--- src/rtl/data_cache_pkg.sv ---
// Shared types and constants for the direct-mapped write-through data cache.
// Load/store funct3 encodings mirror the MEM-stage memcontrol field.
package data_cache_pkg;

  typedef enum logic {
    IDLE = 1'b0,
    FILL = 1'b1
  } state_e;

  localparam logic [2:0] MC_LB  = 3'b000;
  localparam logic [2:0] MC_LH  = 3'b001;
  localparam logic [2:0] MC_LW  = 3'b010;
  localparam logic [2:0] MC_LBU = 3'b100;
  localparam logic [2:0] MC_LHU = 3'b101;

  localparam logic [2:0] MC_SB  = 3'b000;
  localparam logic [2:0] MC_SH  = 3'b001;
  localparam logic [2:0] MC_SW  = 3'b010;

  localparam logic [31:0] DEADBEEF = 32'hdeadbeef;

  function automatic logic is_load_mc(logic [2:0] mc);
    return mc inside {MC_LB, MC_LH, MC_LW, MC_LBU, MC_LHU};
  endfunction

  function automatic logic is_store_mc(logic [2:0] mc);
    return mc inside {MC_SB, MC_SH, MC_SW};
  endfunction

endpackage

--- src/rtl/data_cache_if.sv ---
// MEM-stage request bus plus the data_mem side port of the cache.
// master = pipeline and memory environment, slave = the cache itself.
interface data_cache_if #(
  parameter int ADDRESS_WIDTH = 32,
  parameter int DATA_WIDTH    = 32
);

  logic [ADDRESS_WIDTH-1:0] a;
  logic                     re;
  logic                     we;
  logic [DATA_WIDTH-1:0]    writedata;
  logic [2:0]               memcontrol;
  logic [DATA_WIDTH-1:0]    readdata;
  logic                     stall;

  logic [ADDRESS_WIDTH-1:0] mem_a;
  logic                     mem_we;
  logic [DATA_WIDTH-1:0]    mem_writedata;
  logic [2:0]               mem_memcontrol;
  logic [DATA_WIDTH-1:0]    mem_readdata;

  logic [31:0]              hit_count;
  logic [31:0]              miss_count;

  modport master (
    output a, re, we, writedata, memcontrol,
    output mem_readdata,
    input  readdata, stall,
    input  mem_a, mem_we, mem_writedata, mem_memcontrol,
    input  hit_count, miss_count
  );

  modport slave (
    input  a, re, we, writedata, memcontrol,
    input  mem_readdata,
    output readdata, stall,
    output mem_a, mem_we, mem_writedata, mem_memcontrol,
    output hit_count, miss_count
  );

endinterface

--- src/rtl/data_cache_load_extend.sv ---
// Byte/half/word lane select and sign/zero extension of a cached word.
// Unknown memcontrol codes produce the DEADBEEF marker.
module load_extend
  import data_cache_pkg::*;
(
  input  logic [31:0] word,
  input  logic [1:0]  off,
  input  logic [2:0]  mc,
  output logic [31:0] data
);

  logic [7:0]  b;
  logic [15:0] h;

  always_comb begin
    b = word[{off, 3'b000} +: 8];
    h = off[1] ? word[31:16] : word[15:0];
    unique case (mc)
      MC_LB:   data = {{24{b[7]}}, b};
      MC_LH:   data = {{16{h[15]}}, h};
      MC_LW:   data = word;
      MC_LBU:  data = {24'h0, b};
      MC_LHU:  data = {16'h0, h};
      default: data = DEADBEEF;
    endcase
  end

endmodule

--- src/rtl/data_cache.sv ---
// Direct-mapped, write-through, no-write-allocate data cache, one word/line.
// Load hits answer combinationally; load misses stall for a one-cycle fill.
module data_cache
  import data_cache_pkg::*;
#(
  parameter int ADDRESS_WIDTH = 32,
  parameter int DATA_WIDTH    = 32,
  parameter int BYTE_WIDTH    = 8,
  parameter int SETS          = 8
) (
  input logic       clk,
  input logic       rst,
  data_cache_if.slave bus
);

  localparam int IDX_W  = $clog2(SETS);
  localparam int TAG_W  = ADDRESS_WIDTH - 2 - IDX_W;
  localparam int HALF_W = 2 * BYTE_WIDTH;

  typedef logic [IDX_W-1:0]         idx_t;
  typedef logic [TAG_W-1:0]         tag_t;
  typedef logic [DATA_WIDTH-1:0]    word_t;
  typedef logic [ADDRESS_WIDTH-1:0] addr_t;

  state_e      state_q, state_d;
  addr_t       fill_a_q, fill_a_d;
  logic        replay_q, replay_d;
  logic [31:0] hit_cnt_q, hit_cnt_d;
  logic [31:0] miss_cnt_q, miss_cnt_d;

  logic valid_q [SETS];
  logic valid_d [SETS];
  tag_t tag_q   [SETS];
  tag_t tag_d   [SETS];
  word_t data_q [SETS];
  word_t data_d [SETS];

  idx_t  idx, fill_idx;
  tag_t  tag, fill_tag;
  logic  hit, is_st, is_ld, ld_ok, st_ok;
  logic  ld_hit, ld_miss;
  word_t hit_word, hit_data;

  assign idx      = bus.a[2 +: IDX_W];
  assign tag      = bus.a[2+IDX_W +: TAG_W];
  assign fill_idx = fill_a_q[2 +: IDX_W];
  assign fill_tag = fill_a_q[2+IDX_W +: TAG_W];

  assign hit      = valid_q[idx] && (tag_q[idx] == tag);
  assign hit_word = data_q[idx];

  assign is_st = bus.we;
  assign is_ld = bus.re && !bus.we;
  assign ld_ok = is_load_mc(bus.memcontrol);
  assign st_ok = is_store_mc(bus.memcontrol);

  assign ld_hit  = (state_q == IDLE) && is_ld && ld_ok && hit;
  assign ld_miss = (state_q == IDLE) && is_ld && ld_ok && !hit;

  load_extend u_ext (
    .word (hit_word),
    .off  (bus.a[1:0]),
    .mc   (bus.memcontrol),
    .data (hit_data)
  );

  function automatic word_t merge(
    word_t      old,
    word_t      wd,
    logic [1:0] off,
    logic [2:0] mc
  );
    word_t w;
    w = old;
    unique case (mc)
      MC_SB:   w[int'(off)*BYTE_WIDTH +: BYTE_WIDTH] = wd[BYTE_WIDTH-1:0];
      MC_SH:   w[int'(off[1])*HALF_W +: HALF_W] = wd[HALF_W-1:0];
      MC_SW:   w = wd;
      default: w = old;
    endcase
    return w;
  endfunction

  always_ff @(posedge clk or posedge rst) begin
    if (rst) state_q <= IDLE;
    else     state_q <= state_d;
  end

  always_comb begin
    state_d = state_q;
    unique case (state_q)
      IDLE:    if (ld_miss) state_d = FILL;
      FILL:    state_d = IDLE;
      default: state_d = IDLE;
    endcase
  end

  always_comb begin
    bus.readdata       = '0;
    bus.stall          = 1'b0;
    bus.mem_a          = bus.a;
    bus.mem_we         = 1'b0;
    bus.mem_writedata  = bus.writedata;
    bus.mem_memcontrol = bus.memcontrol;
    unique case (state_q)
      IDLE: begin
        if (is_st) begin
          bus.mem_we = 1'b1;
        end else if (is_ld) begin
          if (!ld_ok)   bus.readdata = DEADBEEF;
          else if (hit) bus.readdata = hit_data;
          else          bus.stall    = 1'b1;
        end
      end
      FILL: begin
        bus.stall          = 1'b1;
        bus.mem_a          = fill_a_q;
        bus.mem_memcontrol = MC_LW;
      end
      default: ;
    endcase
    // Reset must not leak a stall or a stray store onto the bus.
    if (rst) begin
      bus.stall  = 1'b0;
      bus.mem_we = 1'b0;
    end
  end

  always_comb begin
    valid_d    = valid_q;
    tag_d      = tag_q;
    data_d     = data_q;
    fill_a_d   = fill_a_q;
    replay_d   = (state_q == FILL);
    hit_cnt_d  = hit_cnt_q;
    miss_cnt_d = miss_cnt_q;
    if (state_q == FILL) begin
      valid_d[fill_idx] = 1'b1;
      tag_d[fill_idx]   = fill_tag;
      data_d[fill_idx]  = bus.mem_readdata;
    end else if (is_st && st_ok && hit) begin
      data_d[idx] = merge(hit_word, bus.writedata,
                          bus.a[1:0], bus.memcontrol);
    end
    if (ld_miss) begin
      fill_a_d   = {bus.a[ADDRESS_WIDTH-1:2], 2'b00};
      miss_cnt_d = miss_cnt_q + 32'd1;
    end
    // The replayed access after a fill is not a fresh hit.
    if (ld_hit && !replay_q) hit_cnt_d = hit_cnt_q + 32'd1;
  end

  always_ff @(posedge clk or posedge rst) begin
    if (rst) begin
      for (int i = 0; i < SETS; i++) begin
        valid_q[i] <= 1'b0;
        tag_q[i]   <= '0;
        data_q[i]  <= '0;
      end
      fill_a_q   <= '0;
      replay_q   <= 1'b0;
      hit_cnt_q  <= '0;
      miss_cnt_q <= '0;
    end else begin
      for (int i = 0; i < SETS; i++) begin
        valid_q[i] <= valid_d[i];
        tag_q[i]   <= tag_d[i];
        data_q[i]  <= data_d[i];
      end
      fill_a_q   <= fill_a_d;
      replay_q   <= replay_d;
      hit_cnt_q  <= hit_cnt_d;
      miss_cnt_q <= miss_cnt_d;
    end
  end

  assign bus.hit_count  = hit_cnt_q;
  assign bus.miss_count = miss_cnt_q;

endmodule

--- src/flat_wrapper.sv ---
// flat-port wrapper written by rule: the top's interface ports become plain ports
module data_cache_flat import data_cache_pkg::*;
#(
  parameter int ADDRESS_WIDTH = 32,
  parameter int DATA_WIDTH    = 32,
  parameter int BYTE_WIDTH    = 8,
  parameter int SETS          = 8
)
  (clk, rst, bus_a, bus_re, bus_we, bus_writedata, bus_memcontrol, bus_mem_readdata, bus_readdata, bus_stall, bus_mem_a, bus_mem_we, bus_mem_writedata, bus_mem_memcontrol, bus_hit_count, bus_miss_count);
  data_cache_if #(.ADDRESS_WIDTH(ADDRESS_WIDTH), .DATA_WIDTH(DATA_WIDTH)) bus_i ();
  input logic clk;
  input logic rst;
  input wire logic [$bits(bus_i.a)-1:0] bus_a;
  input wire logic [$bits(bus_i.re)-1:0] bus_re;
  input wire logic [$bits(bus_i.we)-1:0] bus_we;
  input wire logic [$bits(bus_i.writedata)-1:0] bus_writedata;
  input wire logic [$bits(bus_i.memcontrol)-1:0] bus_memcontrol;
  input wire logic [$bits(bus_i.mem_readdata)-1:0] bus_mem_readdata;
  output wire logic [$bits(bus_i.readdata)-1:0] bus_readdata;
  output wire logic [$bits(bus_i.stall)-1:0] bus_stall;
  output wire logic [$bits(bus_i.mem_a)-1:0] bus_mem_a;
  output wire logic [$bits(bus_i.mem_we)-1:0] bus_mem_we;
  output wire logic [$bits(bus_i.mem_writedata)-1:0] bus_mem_writedata;
  output wire logic [$bits(bus_i.mem_memcontrol)-1:0] bus_mem_memcontrol;
  output wire logic [$bits(bus_i.hit_count)-1:0] bus_hit_count;
  output wire logic [$bits(bus_i.miss_count)-1:0] bus_miss_count;
  assign bus_i.a = bus_a;
  assign bus_i.re = bus_re;
  assign bus_i.we = bus_we;
  assign bus_i.writedata = bus_writedata;
  assign bus_i.memcontrol = bus_memcontrol;
  assign bus_i.mem_readdata = bus_mem_readdata;
  assign bus_readdata = bus_i.readdata;
  assign bus_stall = bus_i.stall;
  assign bus_mem_a = bus_i.mem_a;
  assign bus_mem_we = bus_i.mem_we;
  assign bus_mem_writedata = bus_i.mem_writedata;
  assign bus_mem_memcontrol = bus_i.mem_memcontrol;
  assign bus_hit_count = bus_i.hit_count;
  assign bus_miss_count = bus_i.miss_count;
  data_cache #(.ADDRESS_WIDTH(ADDRESS_WIDTH), .DATA_WIDTH(DATA_WIDTH), .BYTE_WIDTH(BYTE_WIDTH), .SETS(SETS)) u_core (.clk(clk), .rst(rst), .bus(bus_i));
endmodule
--- config.mk ---
export PLATFORM = asap7
export DESIGN_NAME = data_cache_flat
export DESIGN_NICKNAME = d
export VERILOG_FILES = /design/src/rtl/data_cache_pkg.sv /design/src/rtl/data_cache_if.sv /design/src/rtl/data_cache_load_extend.sv /design/src/rtl/data_cache.sv /design/src/flat_wrapper.sv
export SDC_FILE = /design/constraint.sdc
export NUM_CORES = 2
export LEC_CHECK = 0
export CORE_ASPECT_RATIO = 2
export CORE_MARGIN = 1.5
export CORE_UTILIZATION = 65
export CORNER = TC
export DETAILED_ROUTE_END_ITERATION = 6
export DONT_BUFFER_PORTS = 1
export GPL_TIMING_DRIVEN = 0
export PLACE_DENSITY = 0.84
export SLEW_MARGIN = 40
export SYNTH_ARGS = -nofsm -noshare
export SYNTH_HDL_FRONTEND = slang
export SYNTH_HIERARCHICAL = 1
export SYNTH_MINIMUM_KEEP_SIZE = 0
export SYNTH_SLANG_ARGS = --single-unit
--- constraint.sdc ---
# times in ps, capacitances in fF
create_clock -name clk -period 4560 [get_ports clk]
set_input_delay 684 -clock clk [delete_from_list [all_inputs] [get_ports clk]]
set_output_delay 684 -clock clk [all_outputs]
set_load 2 [all_outputs]
-- Word level (Yosys, flattened, before mapping)
Cells that the tools add are included.
- add/sub/neg operators: 4
- order comparisons: 4
- equal/unequal tests: 5
- shift-type cells: 5
- multiplexer cells: 47
- bitwise operators: 4
- reductions and logical operators: 18
- operators by type and width (cell ; count):
    $bwmux W256 ; 2
    $mux W256 ; 2
    $mux W32 ; 12
    $bwmux W216 ; 1
    $demux W32 S3 ; 2
    $pmux W32 S5 ; 1
    $bmux W32 S3 ; 1
    $pmux W32 S3 ; 1
    $bmux W27 S3 ; 1
    $demux W27 S3 ; 1
    $mux W27 ; 3
    $neg A5 Y33 ; 2
    $add A32 B1 Y32 const B ; 2
    $bwmux W32 ; 2
    $shift A16 B33 Y32 const A ; 1
    $shift A8 B33 Y32 const A ; 1
    $shiftx A16 B33 Y32 ; 1
    $shiftx A8 B33 Y32 ; 1
    $shiftx A32 B6 Y8 ; 1
    $eq A27 B27 Y1 ; 1
    $mux W16 ; 1
    $mux W1 ; 12
    $logic_and A1 B1 Y1 ; 11
    $ge A4 B4 Y1 const B ; 2
    16 further kinds ; 22
- flip-flop bits (word level): 576
- input bits: 103
- output and inout bits: 165
- logic and storage cells: 116

-- Longest topological paths before layout
- depth in word-level cells: 12
- depth in mapped cells: 16
- depth with buffers taken out: 10

-- By module
Netlist, hierarchy kept.
- by module, submodules not included (module ; times used ; cells each ; area each (um^2) ; sequential area each (um^2)):
    data_cache ; 1 ; 3593 ; 508.886 ; 218.350
    load_extend ; 1 ; 121 ; 12.583 ; 0.000

-- Least setup slack after synthesis
Ideal clock, no wire load.
- path kind: input port to output port
- start: input rst
- end: output bus_stall
- arrival: 2668.4 ps
- data required time: 3876.0 ps
- path slack: 1207.6 ps
- cell stages on the path: 2
- buffers on the path: 0
- cells stage by stage: INVx1 -> OA21x2
- word-level cells in the longest chain between the ends: 1
- RTL lines (what ; line ; text):
    start, declared ; flat_wrapper.sv:12 ; input logic rst;
    $mux W1 ; data_cache.sv:123 ; if (rst) begin
    end, declared ; flat_wrapper.sv:20 ; output wire logic [$bits(bus_i.stall)-1:0] bus_stall;
Every way passes these cells.

-- Worst setup path in the final report
- start: input bus_a[2]
- end: output bus_readdata[30]
- word-level cells in the longest chain between the ends: 11
- elaborated cells on any way between the ends: 20
- classes of those cells: 1 x eq/ne; 1 x shift; 16 x mux; 1 x bitwise; 1 x reduce/logical
- RTL lines (what ; line ; text):
    start, declared ; flat_wrapper.sv:13 ; input wire logic [$bits(bus_i.a)-1:0] bus_a;
    $not A3 Y4 (not written as such) ; data_cache.sv:50 ; assign hit_word = data_q[idx];
    $bmux W32 S3 ; data_cache.sv:50 ;
    $mux W32 (not written as such) (2 in series) ; data_cache.sv:50 ;
    via u_core.hit_word[7] ; data_cache.sv:42 ; word_t hit_word, hit_data;
    $shiftx A32 B6 Y8 ; data_cache_load_extend.sv:16 ; b = word[{off, 3'b000} +: 8];
    $pmux W32 S5 ; data_cache_load_extend.sv:18 ; unique case (mc)
    via u_core.hit_data[30] ; data_cache.sv:42 ;
    $mux W32 ; data_cache.sv:111 ; else if (hit) bus.readdata = hit_data;
    $mux W32 ; data_cache.sv:110 ; if (!ld_ok) bus.readdata = DEADBEEF;
    $mux W32 ; data_cache.sv:109 ; end else if (is_ld) begin
    $mux W32 ; data_cache.sv:107 ; if (is_st) begin
    $mux W32 ; data_cache.sv:105 ; unique case (state_q)
    end, declared ; flat_wrapper.sv:19 ; output wire logic [$bits(bus_i.readdata)-1:0] bus_readdata;
The timed path passes the listed nets, and every way through them passes these cells. The select of a mux whose other input is x is not followed.

==> impl_metrics.json <==
{
  "synth_seq_cells": 576,
  "report.final.slew_viol_count": 0,
  "multiInputGateArea_sq_um": 258,
  "gp_congestion": 0.723,
  "insertion_delay_ps": 111,
  "crit_fanout": 10,
  "dpl_worst_slack_ps": 2677,
  "fillerInstances": 4174,
  "relSlewSlack": 0.600,
  "post-route-min-period_ps": 1901,
  "grt-ovfl-total": 0,
  "detail_route.wl_per_cell_microns": 3.76,
  "async_flop_share": 1.00,
  "grt_pass1_wl_microns": 24000,
  "via_per_inst": 9.17,
  "dieHeight_microns": 43.1,
  "hold_viol": 0,
  "detail-route-antenna-nets": 0,
  "min_period_over_period": 0.417,
  "final_cell_mix": "DFFASRHQNx1 (576), TIEHIx1 (576), NAND2x1 (488)",
  "cts_tree": "done",
  "io_pins": 268,
  "dp_cells": 4600,
  "grt_max_degree": 39,
  "num_antenna_cells": 0,
  "coreArea_sq_um": 793,
  "cts_setup_buffers": 0,
  "tightestPinTransition_ps": 128,
  "max_freq_ghz": 0.526,
  "crit_top_cell": "BUFx6f",
  "cp-end-kind": "output pin",
  "critPathMaxStageDelay_ps": 57,
  "initial_core_util": 0.658,
  "peakVddDrop_mv": 0.572,
  "cts_buffer_depth": 3,
  "ys_seq_area_frac": 0.419,
  "hold_class": "reg2reg",
  "clkTransAtPathRegs_ps": 19,
  "fin_setup_tns_ps": 0,
  "syn_to_final_growth_pct": 9.89,
  "final_cells": 4654,
  "critPathLaunchType": "input port",
  "cts_htree_levels": 1,
  "cts_hold_buf": 0,
  "place_hpwl_microns": 13700,
  "io_buffer_count": 0,
  "synthFlopType": "DFFASRHQNx1",
  "fin_ws_ps": 2659,
  "vias": 42700,
  "drt-pass1-iter-count": 5,
  "rsz0062_at_grt": "no",
  "hold_slack_ps": 55.2,
  "yosysWarnings": 34,
  "clockRootBuffer": "BUFx8",
  "crit_path_top_delay_cell": "OR4x1",
  "fin_nets": 4440,
  "p_leak_uw": 0.402,
  "critPathTopFamily": "buffers and inverters",
  "cts.sinks": 576,
  "drtIter0Drc": 1409,
  "crit_path_cell_trace": "BUFx6f > BUFx6f > BUFx12f > BUFx12f > BUFx3 > BUFx3 > BUFx4f > BUFx2 > OA211x2 > OR4x1 > AO21x1 > AO32x1 > BUFx6f > OA22x2 > AO21x1 > AND2x2",
  "dieArea_sq_um": 991,
  "regArea_sq_um": 218,
  "synth_cell_types": 47,
  "worstPathArrival_ps": 1217,
  "grt_pass1_vias": 37000,
  "finClkSkew_ps": 16.2,
  "status": "complete, no violations",
  "synthCells": 3714,
  "cap_violations": 0,
  "grt_usage": 0.204,
  "crit_type": "in2out",
  "routed_wl_microns": 17500,
  "die_x_microns": 23.0,
  "crit_buf_inv": 9,
  "drc_errors": 0,
  "p_per_area_nw_per_um2": 931,
  "postSynthAreaPerCell_sq_um": 0.140,
  "synth_top_area_frac": 0.419,
  "syn_area_sq_um": 521,
  "setup_viol": 0,
  "drive_above_1_share": 0.314,
  "numCtsBuffers": 29,
  "cts_resized": 0,
  "synth.area.top_cells": "DFFASRHQNx1 (42%), NAND2x1 (8.2%), OA21x2 (6.4%), AO22x1 (4.8%), AO21x1 (4.3%)",
  "rows": 147,
  "worstPathRequired_ps": 3876,
  "synth_largest_area_cell": "DFFASRHQNx1"
}
[layer usage]
metal / part of all wire / vias up / wire (microns) / track usage
M3: 0.51 / 4917 / 8920 / 0.446
M1: - / 13700 / - / -
M2: 0.22 / 22900 / 3770 / 0.337
M7: 0.0069 / - / 121 / 0.0122
M4: 0.14 / 1129 / 2510 / 0.0572
M6: 0.0010 / 25 / 18 / 0.000500
M5: 0.12 / 37 / 2140 / 0.148
[worst reg2reg max path: stages (launching register included)]
cell and delay [ps]:
DFFASRHQNx1 65, AND2x2 27, AO211x2 23, OA211x2 39, OR3x1 41, AO211x2 28, OR5x1 55, OR4x1 63
NAND2x1 57, BUFx2 57, OA21x2 37
[state kept, by name, summed over array words and instances (netlist names)]
register               flops
u_core/bus.hit_count      32
u_core/replay_d            1
u_core/bus.miss_count     32
u_core/tag_q             216
u_core/fill_a_q           30
u_core/valid_q             8
u_core/data_q            256
u_core/replay_q            1
[kinds of logic after synthesis]
family,after synthesis,share of synthesized area
AO/OA/AOI/OAI,1344,0.304
buffers and inverters,744,0.0868
AND/OR/NAND/NOR,975,0.168
flip-flops,576,0.419
XOR/XNOR,74,0.0228
other,1,0.0000839
[synthesized netlist by cell type (45+ instances only)]
master	instances
OA21x2	328
AND3x1	45
XNOR2x2	63
OR3x1	73
OA211x2	172
AO21x1	259
NOR2x1	75
OR4x1	71
AO32x1	99
AND2x2	154
INVx1	383
NAND2x1	488
AO22x2	100
BUFx3	54
BUFx2	285
DFFASRHQNx1	576
AO22x1	192
[where the power goes]
part,total (uW),internal (uW),switching [uW]
sequential,242,204,37.7
clock,105,49.5,55.4
combinational,187,97.3,89.3
[per-stage QoR]
| stage | area (sq um) | utilization | power [uW] |
|---|---|---|---|
| 5_1_grt | 573 | 0.723 | 544 |
| 4_1_cts | 573 | 0.723 | 528 |
| 3_5_place_dp | 561 | 0.707 | 426 |
| 6_report | 573 | 0.723 | 534 |
| 2_1_floorplan | 547 | - | 401 |
| 3_3_place_gp | 555 | 0.700 | 427 |
[cell type report]
type | instances | share of cell area
well taps | 294 | 0.0150
repair buffers | 17 | 0.00952
inverters | 387 | 0.0298
clock inverters | 17 | 0.00374
clock buffers | 37 | 0.0178
tie cells | 576 | 0.0440
flip-flops and latches | 576 | 0.381
plain buffers | 357 | 0.0493
multi-input cells | 2393 | 0.450
[path summary, 6_finish.rpt]
check                           cells after the start              start  slack, ps                        end
min in group asynchronous                           1                rst        562  u_core/bus.miss_count[30]
max in group asynchronous                           6                rst       3744           u_core/tag_q[93]
worst max register to register                     10  u_core/tag_q[112]       4043        u_core/fill_a_q[19]
worst min-delay path                                1  u_core/valid_q[2]         55          u_core/valid_q[2]
worst min register to register                      1  u_core/valid_q[2]         55          u_core/valid_q[2]
worst max-delay path                               16           bus_a[2]       2659           bus_readdata[30]
Note: power is estimated with default switching activity, not from simulation.
